--- config.mk ---
export PLATFORM = asap7
export DESIGN_NAME = ysyx_23060184_mem_stage
export DESIGN_NICKNAME = d
export VERILOG_FILES = /design/src/rtl/ysyx_23060184_mem_stage.sv
export SDC_FILE = /design/constraint.sdc
export NUM_CORES = 1
export LEC_CHECK = 0
export BUFFER_PORTS_ARGS = -buffer_cell BUFx4_ASAP7_75t_R
export CORE_MARGIN = 1
export CORE_UTILIZATION = 48
export CORNER = BC
export CTS_BUF_LIST = BUFx8_ASAP7_75t_R
export CTS_CLUSTER_DIAMETER = 25
export DETAILED_ROUTE_END_ITERATION = 16
export PLACE_DENSITY = 0.84
export SKIP_LAST_GASP = 1
export SYNTH_ARGS = -nofsm -noshare
export SYNTH_HDL_FRONTEND = slang
export SYNTH_SLANG_ARGS = --single-unit
--- constraint.sdc ---
# times in ps, capacitances in fF
create_clock -name clk -period 260 [get_ports clk]
set_input_delay 26 -clock clk [delete_from_list [all_inputs] [get_ports clk]]
set_output_delay 26 -clock clk [all_outputs]
set_load 1 [all_outputs]
--- src/rtl/ysyx_23060184_mem_stage.sv ---
// MEM stage of the ysyx_23060184 RV32 pipeline: issues one load/store over a
// single-outstanding data port, formats load data, and hands the bundle to MEM/WB.
module ysyx_23060184_mem_stage #(
  parameter int DATA_WIDTH        = 32,
  parameter int REG_LENGTH        = 5,
  parameter int CSR_LENGTH        = 12,
  parameter int RESULT_SRC_LENGTH = 2
) (
  input  logic                         clk,
  input  logic                         resetn,
  // EX -> MEM handshake and bundle
  input  logic                         Evalid,
  output logic                         Mready,
  input  logic                         MemReadE,
  input  logic                         MemWriteE,
  input  logic [2:0]                   MemOpE,
  input  logic                         RegWriteE,
  input  logic                         CsrWriteE,
  input  logic [RESULT_SRC_LENGTH-1:0] ResultSrcE,
  input  logic [DATA_WIDTH-1:0]        ALUResultE,
  input  logic [DATA_WIDTH-1:0]        WriteDataE,
  input  logic [DATA_WIDTH-1:0]        PCPlus4E,
  input  logic [DATA_WIDTH-1:0]        CsrReadE,
  input  logic [REG_LENGTH-1:0]        RdE,
  input  logic [CSR_LENGTH-1:0]        CsrAddrE,
  // Data memory request/response
  output logic                         dreq_valid,
  input  logic                         dreq_ready,
  output logic                         dreq_wen,
  output logic [DATA_WIDTH-1:0]        dreq_addr,
  output logic [DATA_WIDTH-1:0]        dreq_wdata,
  output logic [3:0]                   dreq_wstrb,
  input  logic                         drsp_valid,
  input  logic [DATA_WIDTH-1:0]        drsp_rdata,
  // MEM -> WB handshake and bundle
  output logic                         Mvalid,
  input  logic                         Wready,
  output logic                         RegWriteM,
  output logic                         CsrWriteM,
  output logic [RESULT_SRC_LENGTH-1:0] ResultSrcM,
  output logic [DATA_WIDTH-1:0]        ALUResultM,
  output logic [DATA_WIDTH-1:0]        PCPlus4M,
  output logic [DATA_WIDTH-1:0]        ReadDataM,
  output logic [DATA_WIDTH-1:0]        CsrReadM,
  output logic [REG_LENGTH-1:0]        RdM,
  output logic [CSR_LENGTH-1:0]        CsrAddrM
);

  localparam logic [1:0] S_IDLE = 2'd0;
  localparam logic [1:0] S_REQ  = 2'd1;
  localparam logic [1:0] S_RESP = 2'd2;
  localparam logic [1:0] S_HOLD = 2'd3;

  logic [1:0]                   r_state;
  logic                         r_mem_read;
  logic                         r_mem_write;
  logic [2:0]                   r_mem_op;
  logic [DATA_WIDTH-1:0]        r_write_data;
  logic                         r_reg_write;
  logic                         r_csr_write;
  logic [RESULT_SRC_LENGTH-1:0] r_result_src;
  logic [DATA_WIDTH-1:0]        r_alu_result;
  logic [DATA_WIDTH-1:0]        r_pc_plus4;
  logic [DATA_WIDTH-1:0]        r_read_data;
  logic [DATA_WIDTH-1:0]        r_csr_read;
  logic [REG_LENGTH-1:0]        r_rd;
  logic [CSR_LENGTH-1:0]        r_csr_addr;

  logic                         w_accept;
  logic [1:0]                   w_off;
  logic [DATA_WIDTH-1:0]        w_shifted;
  logic [DATA_WIDTH-1:0]        w_load_data;
  logic [DATA_WIDTH-1:0]        w_store_data;
  logic [3:0]                   w_store_strb;

  assign Mready   = (r_state == S_IDLE) || ((r_state == S_HOLD) && Wready);
  assign w_accept = Evalid && Mready;
  assign w_off    = r_alu_result[1:0];

  // Request fields are pure functions of latched state, so they cannot move while REQ waits.
  assign dreq_valid = (r_state == S_REQ);
  assign dreq_wen   = r_mem_write;
  assign dreq_addr  = {r_alu_result[DATA_WIDTH-1:2], 2'b00};
  assign dreq_wdata = w_store_data;
  assign dreq_wstrb = r_mem_write ? w_store_strb : 4'b0000;

  // NOTE: every combinational output gets a default first so no path infers a latch.
  always_comb begin
    w_store_data = r_write_data;
    w_store_strb = 4'b1111;
    case (r_mem_op)
      3'b000: begin
        w_store_data = {(DATA_WIDTH/8){r_write_data[7:0]}};
        w_store_strb = 4'b0001 << w_off;
      end
      3'b001: begin
        w_store_data = {(DATA_WIDTH/16){r_write_data[15:0]}};
        w_store_strb = 4'b0011 << {w_off[1], 1'b0};
      end
      default: ;
    endcase
  end

  always_comb begin
    w_shifted = drsp_rdata;
    case (r_mem_op[1:0])
      2'b00:   w_shifted = drsp_rdata >> {w_off, 3'b000};
      2'b01:   w_shifted = drsp_rdata >> {w_off[1], 4'b0000};
      default: ;
    endcase
  end

  always_comb begin
    w_load_data = drsp_rdata;
    case (r_mem_op)
      3'b000:  w_load_data = {{(DATA_WIDTH-8){w_shifted[7]}}, w_shifted[7:0]};
      3'b100:  w_load_data = {{(DATA_WIDTH-8){1'b0}}, w_shifted[7:0]};
      3'b001:  w_load_data = {{(DATA_WIDTH-16){w_shifted[15]}}, w_shifted[15:0]};
      3'b101:  w_load_data = {{(DATA_WIDTH-16){1'b0}}, w_shifted[15:0]};
      default: ;
    endcase
  end

  // NOTE: state uses non-blocking assignments so every register samples pre-edge values.
  always_ff @(posedge clk or negedge resetn) begin
    if (!resetn) begin
      r_state      <= S_IDLE;
      r_mem_read   <= 1'b0;
      r_mem_write  <= 1'b0;
      r_mem_op     <= '0;
      r_write_data <= '0;
      r_reg_write  <= 1'b0;
      r_csr_write  <= 1'b0;
      r_result_src <= '0;
      r_alu_result <= '0;
      r_pc_plus4   <= '0;
      r_read_data  <= '0;
      r_csr_read   <= '0;
      r_rd         <= '0;
      r_csr_addr   <= '0;
    end else begin
      if (w_accept) begin
        r_state      <= (MemReadE || MemWriteE) ? S_REQ : S_HOLD;
        r_mem_read   <= MemReadE;
        r_mem_write  <= MemWriteE;
        r_mem_op     <= MemOpE;
        r_write_data <= WriteDataE;
        r_reg_write  <= RegWriteE;
        r_csr_write  <= CsrWriteE;
        r_result_src <= ResultSrcE;
        r_alu_result <= ALUResultE;
        r_pc_plus4   <= PCPlus4E;
        r_read_data  <= '0;
        r_csr_read   <= CsrReadE;
        r_rd         <= RdE;
        r_csr_addr   <= CsrAddrE;
      end else begin
        case (r_state)
          S_REQ:  if (dreq_ready) r_state <= S_RESP;
          S_RESP: if (drsp_valid) begin
            r_state     <= S_HOLD;
            r_read_data <= r_mem_read ? w_load_data : '0;
          end
          S_HOLD: if (Wready) r_state <= S_IDLE;
          default: ;
        endcase
      end
    end
  end

  assign Mvalid     = (r_state == S_HOLD);
  assign RegWriteM  = r_reg_write;
  assign CsrWriteM  = r_csr_write;
  assign ResultSrcM = r_result_src;
  assign ALUResultM = r_alu_result;
  assign PCPlus4M   = r_pc_plus4;
  assign ReadDataM  = r_read_data;
  assign CsrReadM   = r_csr_read;
  assign RdM        = r_rd;
  assign CsrAddrM   = r_csr_addr;

endmodule

Yosys cells after proc, flatten, opt, wreduce, memory -nomap -nowiden --
Cells that the tools add are included.
Storage, ports and cells: register bits 188, output and inout bits 221, bits of input ports 192, word-level logic and storage cells 55
Operators by class: reduce and logical (&&, ||, !) cells 12, equal/unequal tests 10, shift operators 4, mux-type cells 15
Operators by type and width (number):
- two-way mux 32 bit | 4
- case mux 32 bit (4 select lines) | 1
- case mux 32 bit (2 select lines) | 1
- >> shifter 32 x 5 -> 16 bit | 2
- case mux 16 bit (2 select lines) | 1
- two-way mux 2 bit | 5
- case mux 4 bit (2 select lines) | 1
- == test 3 bit, second input constant | 2
- inequality test 3 x 1 -> 1 bit, second input constant | 2
- case mux 2 bit (3 select lines) | 1
- == test 2 x 1 -> 1 bit, second input constant | 2
- == test 2 bit, second input constant | 2
- logical NOT 2 bit | 2
- two-way mux 4 bit | 1
- AND reduction 4 bit | 1
- nonzero test 2 bit | 2
- nonzero test 4 bit | 1
- left shift 1 x 2 -> 4 bit, first input constant | 1
- left shift 2 x 2 -> 4 bit, first input constant | 1
- == test 3 x 1 -> 1 bit, second input constant | 1
- logical NOT 3 bit | 1
- inequality test 3 bit, second input constant | 1
- logical AND 1 bit | 2
- logical OR 1 bit | 2
- AND reduction 2 bit | 1

Longest topological paths before layout --
Gate-level depths: netlist of run 1.
word-level depth 7, mapped depth 9, mapped depth without buffers 5

Worst setup path after synthesis of run 1 --
No wires, ideal clock.
path type register to register, start point reg r_state[0], end point reg r_alu_result[13], in the netlist ALUResultM[13], data arrival time 178.3 ps, path buffers 4, path slack 67.0 ps, stages on the path, launching flop included 10, required time 245.3 ps, clock period less this slack 193.0 ps, setup time 14.7 ps, cell sequence DFFASRHQNx1 -> BUFx6f -> INVx4 -> AND3x2 -> OA21x2 -> BUFx6f -> BUFx12f -> BUFx12f -> AND2x2 -> AO21x2
Between the ends: word-level cells in the longest chain between the ends 4, elaborated cells on any way between the ends 5, classes of those cells 1 x eq/ne; 4 x reduce/logical
Ends and longest elaborated chain:
- start: declaration | line 54 | logic [1:0] r_state;
- start signal: assignment | line 143 | r_state <= (MemReadE || MemWriteE) ? S_REQ : S_HOLD;
- == test 2 bit | line 76 | assign Mready = (r_state == S_IDLE) || ((r_state == S_HOLD) && Wready);
- logical AND 1 bit | line 76
- logical OR 1 bit * | line 76
- logical AND 1 bit * | line 77 | assign w_accept = Evalid && Mready;
- end signal: assignment | line 151 | r_alu_result <= ALUResultE;
- end: declaration | line 62 | logic [DATA_WIDTH-1:0] r_alu_result;
Every way passes the cells marked *; elsewhere a longest branch is shown, timed or not. A chain may end at the register's enable or synchronous reset.

Worst setup path after layout of run 1 --
start point reg r_mem_op[2], end point out dreq_wdata[9]
Between the ends: word-level cells in the longest chain between the ends 2, elaborated cells on any way between the ends 3, classes of those cells 1 x eq/ne; 1 x mux; 1 x reduce/logical
Ends and longest elaborated chain:
- start: declaration | line 57 | logic [2:0] r_mem_op;
- start signal: assignment | line 146 | r_mem_op <= MemOpE;
- == test 3 x 1 -> 1 bit / logical NOT 3 bit (equally long branches) | line 91 | case (r_mem_op)
- case mux 32 bit (2 select lines) * | line 91
- end: declaration | line 31 | output logic [DATA_WIDTH-1:0] dreq_wdata,
Marks and branches as above.

==> out/results.ini, run 1 <==
[min_path]
min_path_type=in2reg

[routing]
wl_m3_um=1570
dr.pass1.iters=4
drc=0
wl_m4_um=660
wirelength_um=3620
post_drt_wl_per_cell_um=2.18
drt_iter0_drc=286
ant_nets=0
vias=10789
m2Wirelength_um=1110
routed_via_density=6.50

[cells_and_area]
area_growth_pct=42.1
fin_nets=1716
insertedDiodeCount=0
nFillCells=1328
layout_commonest_cell=BUFx4
instances_no_fill=1659
final_cell_mix=BUFx4 (410), DFFASRHQNx1 (188), TIEHIx1 (188)
drive_above_1_share_pct=48.9

[timing]
fin_crit_sh_pct=96.4
setup_viol=0
fin_ws_ps=9.44
max_freq_ghz=3.99
fin_setup_tns_ps=0
drv_slew=0
hold_viol=0
rsz0062_at_grt=false
fin_crit_ps=251
worstMarginPinSlew_ps=128
slew-limit-headroom_pct=59.9
fin_skew_ps=3.44

[pwr]
vdd_drop_max_v=0.0137
power_mw=6.15
cellPowerDensity_nw_per_um2=32300
power_leakage_nw=96.5

[floorplan]
die_x_um=18.7
initial_core_util_pct=48.9
io_pins=413
dieHeight_um=18.7
coreArea_um2=274
die_area_um2=350
fp-row-count=61

[logic_synthesis]
synthTopCellsByArea=DFFASRHQNx1 (53%), AND2x2 (11%), AO21x1 (8.8%), INVx1 (5.8%), AO21x2 (4.0%)
yosysTopAreaCell=DFFASRHQNx1
avgSynthCellArea_um2=0.141
netlist_area_um2=134
ys_seq_elements=188
netlist_instances=947
synth_cell_types=29
ys_warn_count=1
seq_area_frac_synth_pct=53.2
synth_top_area_share_pct=53.2

[global_route]
grt_max_degree=53
grt_pass1_wl_um=5470
grt_pass1_vias=10358
overflow=0
track_usage_pct=12.4

[worst_setup_path]
crit_path_top_delay_cell=DFFASRHQNx1
required_ps=234
cp-end-kind=output port
path_max_fanout=21
start_kind=flip-flop
crit_type=reg2out
cp_cell_sequence=AND2x2 -> NAND2x1 -> OA21x2 -> BUFx4
cpLargestDelayFamily=simple AND/OR/NAND/NOR gates
crit_buf_inv=1
cpPeakStageDelay_ps=50
cp.arrival_ps=225

[run_status]
status=complete, no violations

[cts]
cts_buffers=17
clk_latency_ps=50
clock_sinks=188
hold_buffers=28
postCtsSetupRepairBufs=0
postCtsResizedCells=0
cts_tree=done
cts_htree_levels=4
clkTransAtPathRegs_ps=19
cts_root_buffer=BUFx8
clockBufferDepth=2

[place]
dpl.hpwl_um=2820
dpl_worst_slack_ps=36.1
dp.cells=1597
gp_congestion=0.591
portBuffers=410

[flow_run]
drv_cap=0

==> layer usage <==
metal	global-route usage [%]	part of all wire (%)
M7	0	0
M6	0.214	0.17
M5	5.46	7.5
M4	8.63	18
M3	22.4	43
M2	25.7	31
==> final timing paths <==
check                      slack [ps]  cells after the start              end            from
setup reg to reg                   10                      6  r_write_data[1]      r_state[1]
max in group asynchronous         157                      4      CsrAddrM[6]          resetn
setup / recovery                    9                      4    dreq_wdata[9]     r_mem_op[2]
hold reg to reg                    48                      2     CsrReadM[18]    CsrReadM[18]
hold / removal                      2                      3   ALUResultM[27]  ALUResultE[27]
min in group asynchronous           4                      3           RdM[4]          resetn
==> flip-flops by register name, indices dropped and copies added (netlist names), 3 cells and up <==
name,flops
r_mem_op,3
r_write_data,32
ReadDataM,32
ALUResultM,32
PCPlus4M,32
CsrAddrM,12
CsrReadM,32
RdM,5
==> synthesized netlist by cell type <==
cell type	n
AOI21x1	2
AND2x2	165
AND4x2	1
INVx4	1
INVx1	179
AO221x1	25
OA211x2	10
AND3x1	3
AO32x1	7
AO21x1	134
BUFx2	73
AND3x2	1
OR2x4	1
AO21x2	53
BUFx3	9
BUFx6f	8
TIELOx1	1
BUFx4f	3
DFFASRHQNx1	188
OR3x1	1
AO22x1	22
NOR2x1	10
INVx3	1
TIEHIx1	1
BUFx12f	2
AOI221x1	1
OAI21x1	3
OA21x2	22
NAND2x1	20
==> layout make-up <==
cell class | count | area, um^2 | share of cell area, %
clock buffers | 18 | 3.15 | 1.65
clock inverters | 14 | 2.97 | 1.56
repair buffers | 465 | 46.6 | 24.5
well taps | 122 | 3.56 | 1.87
flip-flops and latches | 188 | 71.3 | 37.5
tie cells | 190 | 8.31 | 4.37
multi-input cells | 481 | 46.4 | 24.4
inverters | 181 | 7.99 | 4.20
==> cell families (layout without fill, tap and decap cells) <==
group	Yosys count	after routing	share of synthesized area (%)
compound gates	279	279	21.4
flops	188	188	53.2
buf+inv	276	678	12.1
other cells	2	190	0.0653
simple gates	202	202	13.2
==> where the power goes <==
part	switching [mW]	internal, mW	leakage (nW)
clock network	0.454	0.359	3.94
registers	0.192	1.71	21.0
logic	1.44	2.01	71.6
==> metrics by stage <==
stage	hold WS, ps	cell area [um^2]	utilization [%]
floorplan	9.10	142	-
global placement	44.8	182	66.4
detailed placement	45.3	182	66.4
CTS	1.68	190	69.4
global route	0.308	190	69.5
finish	1.74	190	69.5
==> tightest hold or removal path, stage by stage <==
cell and delay (ps):
BUFx4 15, AND2x2 14, AO21x1 12
Power figures use the tool's default switching activity.
==> run 2, diff against run 1 <==
--- a/config.mk
+++ b/config.mk
@@ -11,8 +11,10 @@
 export CORNER = BC
 export CTS_BUF_LIST = BUFx8_ASAP7_75t_R
 export CTS_CLUSTER_DIAMETER = 25
+export CTS_CLUSTER_SIZE = 12
 export DETAILED_ROUTE_END_ITERATION = 16
 export PLACE_DENSITY = 0.84
+export RECOVER_POWER = 50
 export SKIP_LAST_GASP = 1
 export SYNTH_ARGS = -nofsm -noshare
 export SYNTH_HDL_FRONTEND = slang
==> run 2 against run 1 <==
Net effect: power is essentially flat; design area shrank 0.12%; clock power is essentially flat; critical path type is now reg2reg; critical endpoint is now r_write_data[1].
==> out/results.ini, run 2 (synthesized netlist as in run 1, its figures left out) <==
[pwr]
p_int_mw=4.07
cellPowerDensity_nw_per_um2=32400
power_frac_comb_pct=56.0
power_leakage_nw=96.2
power.share.switching_pct=33.8
power_frac_clock_pct=13.2
power_switching_mw=2.08
vdd_drop_max_v=0.0137
seq_power_share_pct=30.8

[worst_setup_path]
crit_path_top_delay_cell=DFFASRHQNx1
path_max_fanout=52
required_ps=295
cp.arrival_ps=290
start_kind=flip-flop
cpPeakStageDelay_ps=66
r2r_slack_ps=5
crit_buf_inv=2
crit_type=reg2reg
cp_cell_sequence=INVx3 -> AND3x2 -> OA21x2 -> BUFx6f -> AND2x2 -> AO21x1
cp-end-kind=flip-flop
cpLargestDelayFamily=flip-flops

[floorplan]
io_pins=413
die_area_um2=350
initial_core_util_pct=48.9
dieHeight_um=18.7
coreArea_um2=274
fp-row-count=61
die_x_um=18.7

[timing]
fin_skew_ps=3.81
max_freq_ghz=3.93
slew-limit-headroom_pct=41.6
fin_crit_sh_pct=98.0
fin_ws_ps=5.23
fin_crit_ps=255
hold_ws_ps=1.78
worstMarginPinSlew_ps=187
fin_setup_tns_ps=0
drv_slew=0
setup_viol=0
rsz0062_at_grt=false
hold_viol=0

[cells_and_area]
drive_above_1_share_pct=48.9
nFillCells=1331
insertedDiodeCount=0
fin_nets=1716
fin_util_pct=69.4
final_cell_mix=BUFx4 (409), DFFASRHQNx1 (188), TIEHIx1 (188)
area_growth_pct=41.9
layout_commonest_cell=BUFx4

[place]
dpl.hpwl_um=2820
dpl_worst_slack_ps=36.1
gp_congestion=0.591
portBuffers=410

[cts]
cts_tree=done
postCtsSetupRepairBufs=0
cts_htree_levels=4
clock_sinks=188
cts_buffers=17
cts_root_buffer=BUFx8
clkTransAtPathRegs_ps=19
clk_latency_ps=50
clockBufferDepth=2

[routing]
wl_m3_um=1580
drt_iter0_drc=286
wirelength_um=3630
routed_via_density=6.54
post_drt_wl_per_cell_um=2.19
dr.pass1.iters=4
m2Wirelength_um=1110
drc=0
vias=10852
ant_nets=0
wl_m4_um=656

[global_route]
grt_max_degree=53
use_m3_pct=22.4
grt_use_m4_pct=8.63
use_m2_pct=25.7
track_usage_pct=12.4
overflow=0
grt_pass1_wl_um=5470
grt_pass1_vias=10358
grt_busiest_layer=M2

[min_path]
min_path_type=in2reg

[flow_run]
drv_cap=0

[run_status]
status=complete, no violations

-- run 2: cell types whose count changed in the layout (fill, tap and decap cells not counted) --
cell	delta
BUFx2	+6
BUFx4	-1
BUFx6f	-2
BUFx3	-3
-- run 2: worst paths after layout --
| path | from | end | depth (start not counted) |
|---|---|---|---|
| worst min register to register | CsrReadM[18] | CsrReadM[18] | 2 |
| min in group asynchronous | resetn | RdM[4] | 3 |
| worst max register to register | r_state[1] | r_write_data[1] | 6 |
| worst min-delay path | ALUResultE[27] | ALUResultM[27] | 3 |
| max in group asynchronous | resetn | ALUResultM[16] | 4 |
| worst max-delay path | r_state[1] | r_write_data[1] | 6 |
-- run 2: per-stage QoR --
step,area [um^2],power [mW],cells
floorplan,142,4.05,1135
global placement,182,5.32,1597
detailed placement,182,5.35,1597
CTS,190,6.17,1657
global route,190,6.35,1659
finish,190,6.15,1659
-- run 2: worst reg2reg max path: cells and delay by family (launching register included) --
kind / cells / stage delay, ps
compound gates: 2 / 45
simple gates: 2 / 93
flops: 1 / 66
buf+inv: 2 / 36
-- run 2: layer usage --
metal  part of all wire [%]  vias up
M7                        0        -
M6                     0.17        2
M5                      7.4        6
M4                       18      249
M3                       44      991
M2                       31     5682
M1                        -     3922
-- run 2: layout make-up --
type                    count  area (um^2)  area share, %
clock buffers              18         3.15           1.66
well taps                 122         3.56           1.87
multi-input cells         481         46.4           24.4
tie cells                 190         8.31           4.37
inverters                 181         7.99           4.20
repair buffers            465         46.4           24.4
flip-flops and latches    188         71.3           37.5
clock inverters            14         2.97           1.56
-- run 2: timing repair --
action                                 in CTS  in global routing
gates resized for setup                     0                  0
endpoints found under the hold margin      67                  4
hold buffers                               28                  2
-- run 2: power groups by stage --
| stage | registers [mW] | logic [mW] | clock network [mW] |
|---|---|---|---|
| after detailed placement | 1.93 | 3.43 | 0 |
| after global routing | 1.92 | 3.58 | 0.846 |
| after CTS | 1.90 | 3.45 | 0.816 |
| final | 1.90 | 3.44 | 0.813 |
| after floorplan | 1.89 | 2.15 | 0 |
| after global placement | 1.92 | 3.40 | 0 |
==> run 3, diff against run 2 <==
--- a/config.mk
+++ b/config.mk
@@ -9,13 +9,14 @@
 export CORE_MARGIN = 1
 export CORE_UTILIZATION = 48
 export CORNER = BC
-export CTS_BUF_LIST = BUFx8_ASAP7_75t_R
 export CTS_CLUSTER_DIAMETER = 25
 export CTS_CLUSTER_SIZE = 12
 export DETAILED_ROUTE_END_ITERATION = 16
+export GPL_ROUTABILITY_DRIVEN = 0
 export PLACE_DENSITY = 0.84
 export RECOVER_POWER = 50
 export SKIP_LAST_GASP = 1
+export SLEW_MARGIN = 25
 export SYNTH_ARGS = -nofsm -noshare
 export SYNTH_HDL_FRONTEND = slang
 export SYNTH_SLANG_ARGS = --single-unit
==> run 3 against run 2 <==
Net effect: flip-flop and latch count unchanged; design area up 9.5%; hold slack better by 0.79 ps; combinational power up 5%; via count up 16%; die area unchanged; global-route usage up 1.9 points; clock power up 15%; worst setup slack better by 5.8 ps.
==> out/results.ini, run 3 (synthesized netlist as in run 1, its figures left out) <==
[floorplan]
die_area_um2=350
dieHeight_um=18.7
die_x_um=18.7
fp-row-count=61
coreArea_um2=274
io_pins=413
initial_core_util_pct=48.9

[pwr]
power_leakage_nw=108
cellPowerDensity_nw_per_um2=31000
power.share.switching_pct=34.4
vdd_drop_max_v=0.0146
power_frac_clock_pct=14.4
seq_power_share_pct=29.8
p_int_mw=4.23
power_switching_mw=2.22
power_frac_comb_pct=55.8

[worst_setup_path]
r2r_slack_ps=16
path_max_fanout=25
start_kind=flip-flop
cp-end-kind=output port
cp_cell_sequence=BUFx3 -> NAND2x1 -> OA211x2 -> AO21x1 -> BUFx4
r2r_start=r_state[1]
crit_buf_inv=2
cpLargestDelayFamily=buffers and inverters
cp.arrival_ps=223
cpPeakStageDelay_ps=47
crit_type=reg2out
rr_worst_depth=6
required_ps=234
timing.rr.end=CsrAddrM[3]
crit_path_top_delay_cell=DFFASRHQNx1

[routing]
routed_via_density=6.62
drc=0
wirelength_um=4480
post_drt_wl_per_cell_um=2.36
vias=12566
dr.pass1.iters=5
ant_nets=0
drt_iter0_drc=291

[timing]
hold_viol=0
fin_skew_ps=3.34
setup_viol=0
fin_crit_sh_pct=95.8
fin_crit_ps=249
fin_setup_tns_ps=0
rsz0062_at_grt=false
drv_slew=0
slew-limit-headroom_pct=44.7
max_freq_ghz=4.02
fin_ws_ps=11.0
worstMarginPinSlew_ps=177

[global_route]
use_m2_pct=29.5
grt_max_degree=53
overflow=0
grt_use_m4_pct=7.19
grt_pass1_vias=11693
use_m3_pct=28.9
grt_pass1_wl_um=6290
track_usage_pct=14.3
grt_busiest_layer=M2

[cts]
cts_root_buffer=BUFx4
cts_buffers=17
clock_sinks=188
clockBufferDepth=2
clk_latency_ps=64
clkTransAtPathRegs_ps=14
cts_tree=done
cts_htree_levels=4

[place]
dpl.hpwl_um=2820
portBuffers=410
dpl_worst_slack_ps=36.1
dp.cells=1597

[cells_and_area]
fin_util_pct=76.0
instances_no_fill=1897
layout_commonest_cell=BUFx4
final_cell_mix=BUFx4 (410), BUFx2 (274), DFFASRHQNx1 (188), TIEHIx1 (188), INVx1 (179)
area_growth_pct=55.4
drive_above_1_share_pct=55.8
insertedDiodeCount=0
fin_nets=1954

[min_path]
min_path_type=in2reg
whs_path_depth=4
hold_end=r_write_data[26]
holdCritStartpoint=WriteDataE[26]

[flow_run]
drv_cap=0

[run_status]
status=complete, no violations

run 3: cell types whose count changed in the layout (fill, tap and decap cells not counted), sizes merged:
| cell | previous run | this run |
|---|---|---|
| INV | 188 | 187 |
| BUF | 483 | 722 |
run 3: tightest hold or removal path, delay by kind of cell:
kind,cells,cell delay [ps]
buffers and inverters,2,27
AND/OR/NAND/NOR,1,14
AO/OA/AOI/OAI,1,12
run 3: timing repair:
item | in CTS | in global routing
resized for setup | 1 | 1
endpoints found under the setup margin | 8 | 16
hold buffers | 225 | 43
pin swaps | 0 | 0
endpoints found under the hold margin | 232 | 43
cloned | 0 | 0
setup buffers | 0 | 0
run 3: cell type report:
class	instances	area, um^2
clock inverters	13	2.92
multi-input cells	481	46.5
flip-flops and latches	188	71.3
inverters	181	7.99
repair buffers	703	63.8
clock buffers	19	3.78
tie cells	190	8.31
well taps	122	3.56
fillers	1108	65.8
run 3: per-stage QoR:
step                cell area, um^2  hold slack (ps)  power (mW)
floorplan                       142             9.10        4.05
global placement                182             44.8        5.32
detailed placement              182             45.3        5.35
CTS                             205           0.0179        6.35
global route                    208          -0.0296        6.62
finish                          208             2.57        6.45
run 3: worst max path at each step:
| stage | to | start | cells past startpoint |
|---|---|---|---|
| floorplan | ALUResultM[13] | r_state[0] | 9 |
| global route | dreq_wdata[27] | r_mem_op[0] | 5 |
| finish | dreq_wdata[31] | r_mem_op[0] | 5 |
| CTS | dreq_wdata[31] | r_mem_op[2] | 4 |
| detailed placement | CsrReadM[15] | r_state[1] | 6 |
| global placement | CsrReadM[2] | r_state[1] | 6 |
run 3: power by group through the flow:
stage                     sequential (mW)  clock [mW]  combinational, mW
final                                1.92       0.931               3.60
after floorplan                      1.89           0               2.15
after CTS                            1.90       0.923               3.53
after global routing                 1.94       0.960               3.72
after global placement               1.92           0               3.40
after detailed placement             1.93           0               3.43
run 3: per-layer routing:
layer / part of all wire (%) / wire length (um)
M5: 6.0 / 271
M7: 0 / 0
M3: 49 / 2190
M4: 17 / 754
M6: 0 / 0
M2: 28 / 1270
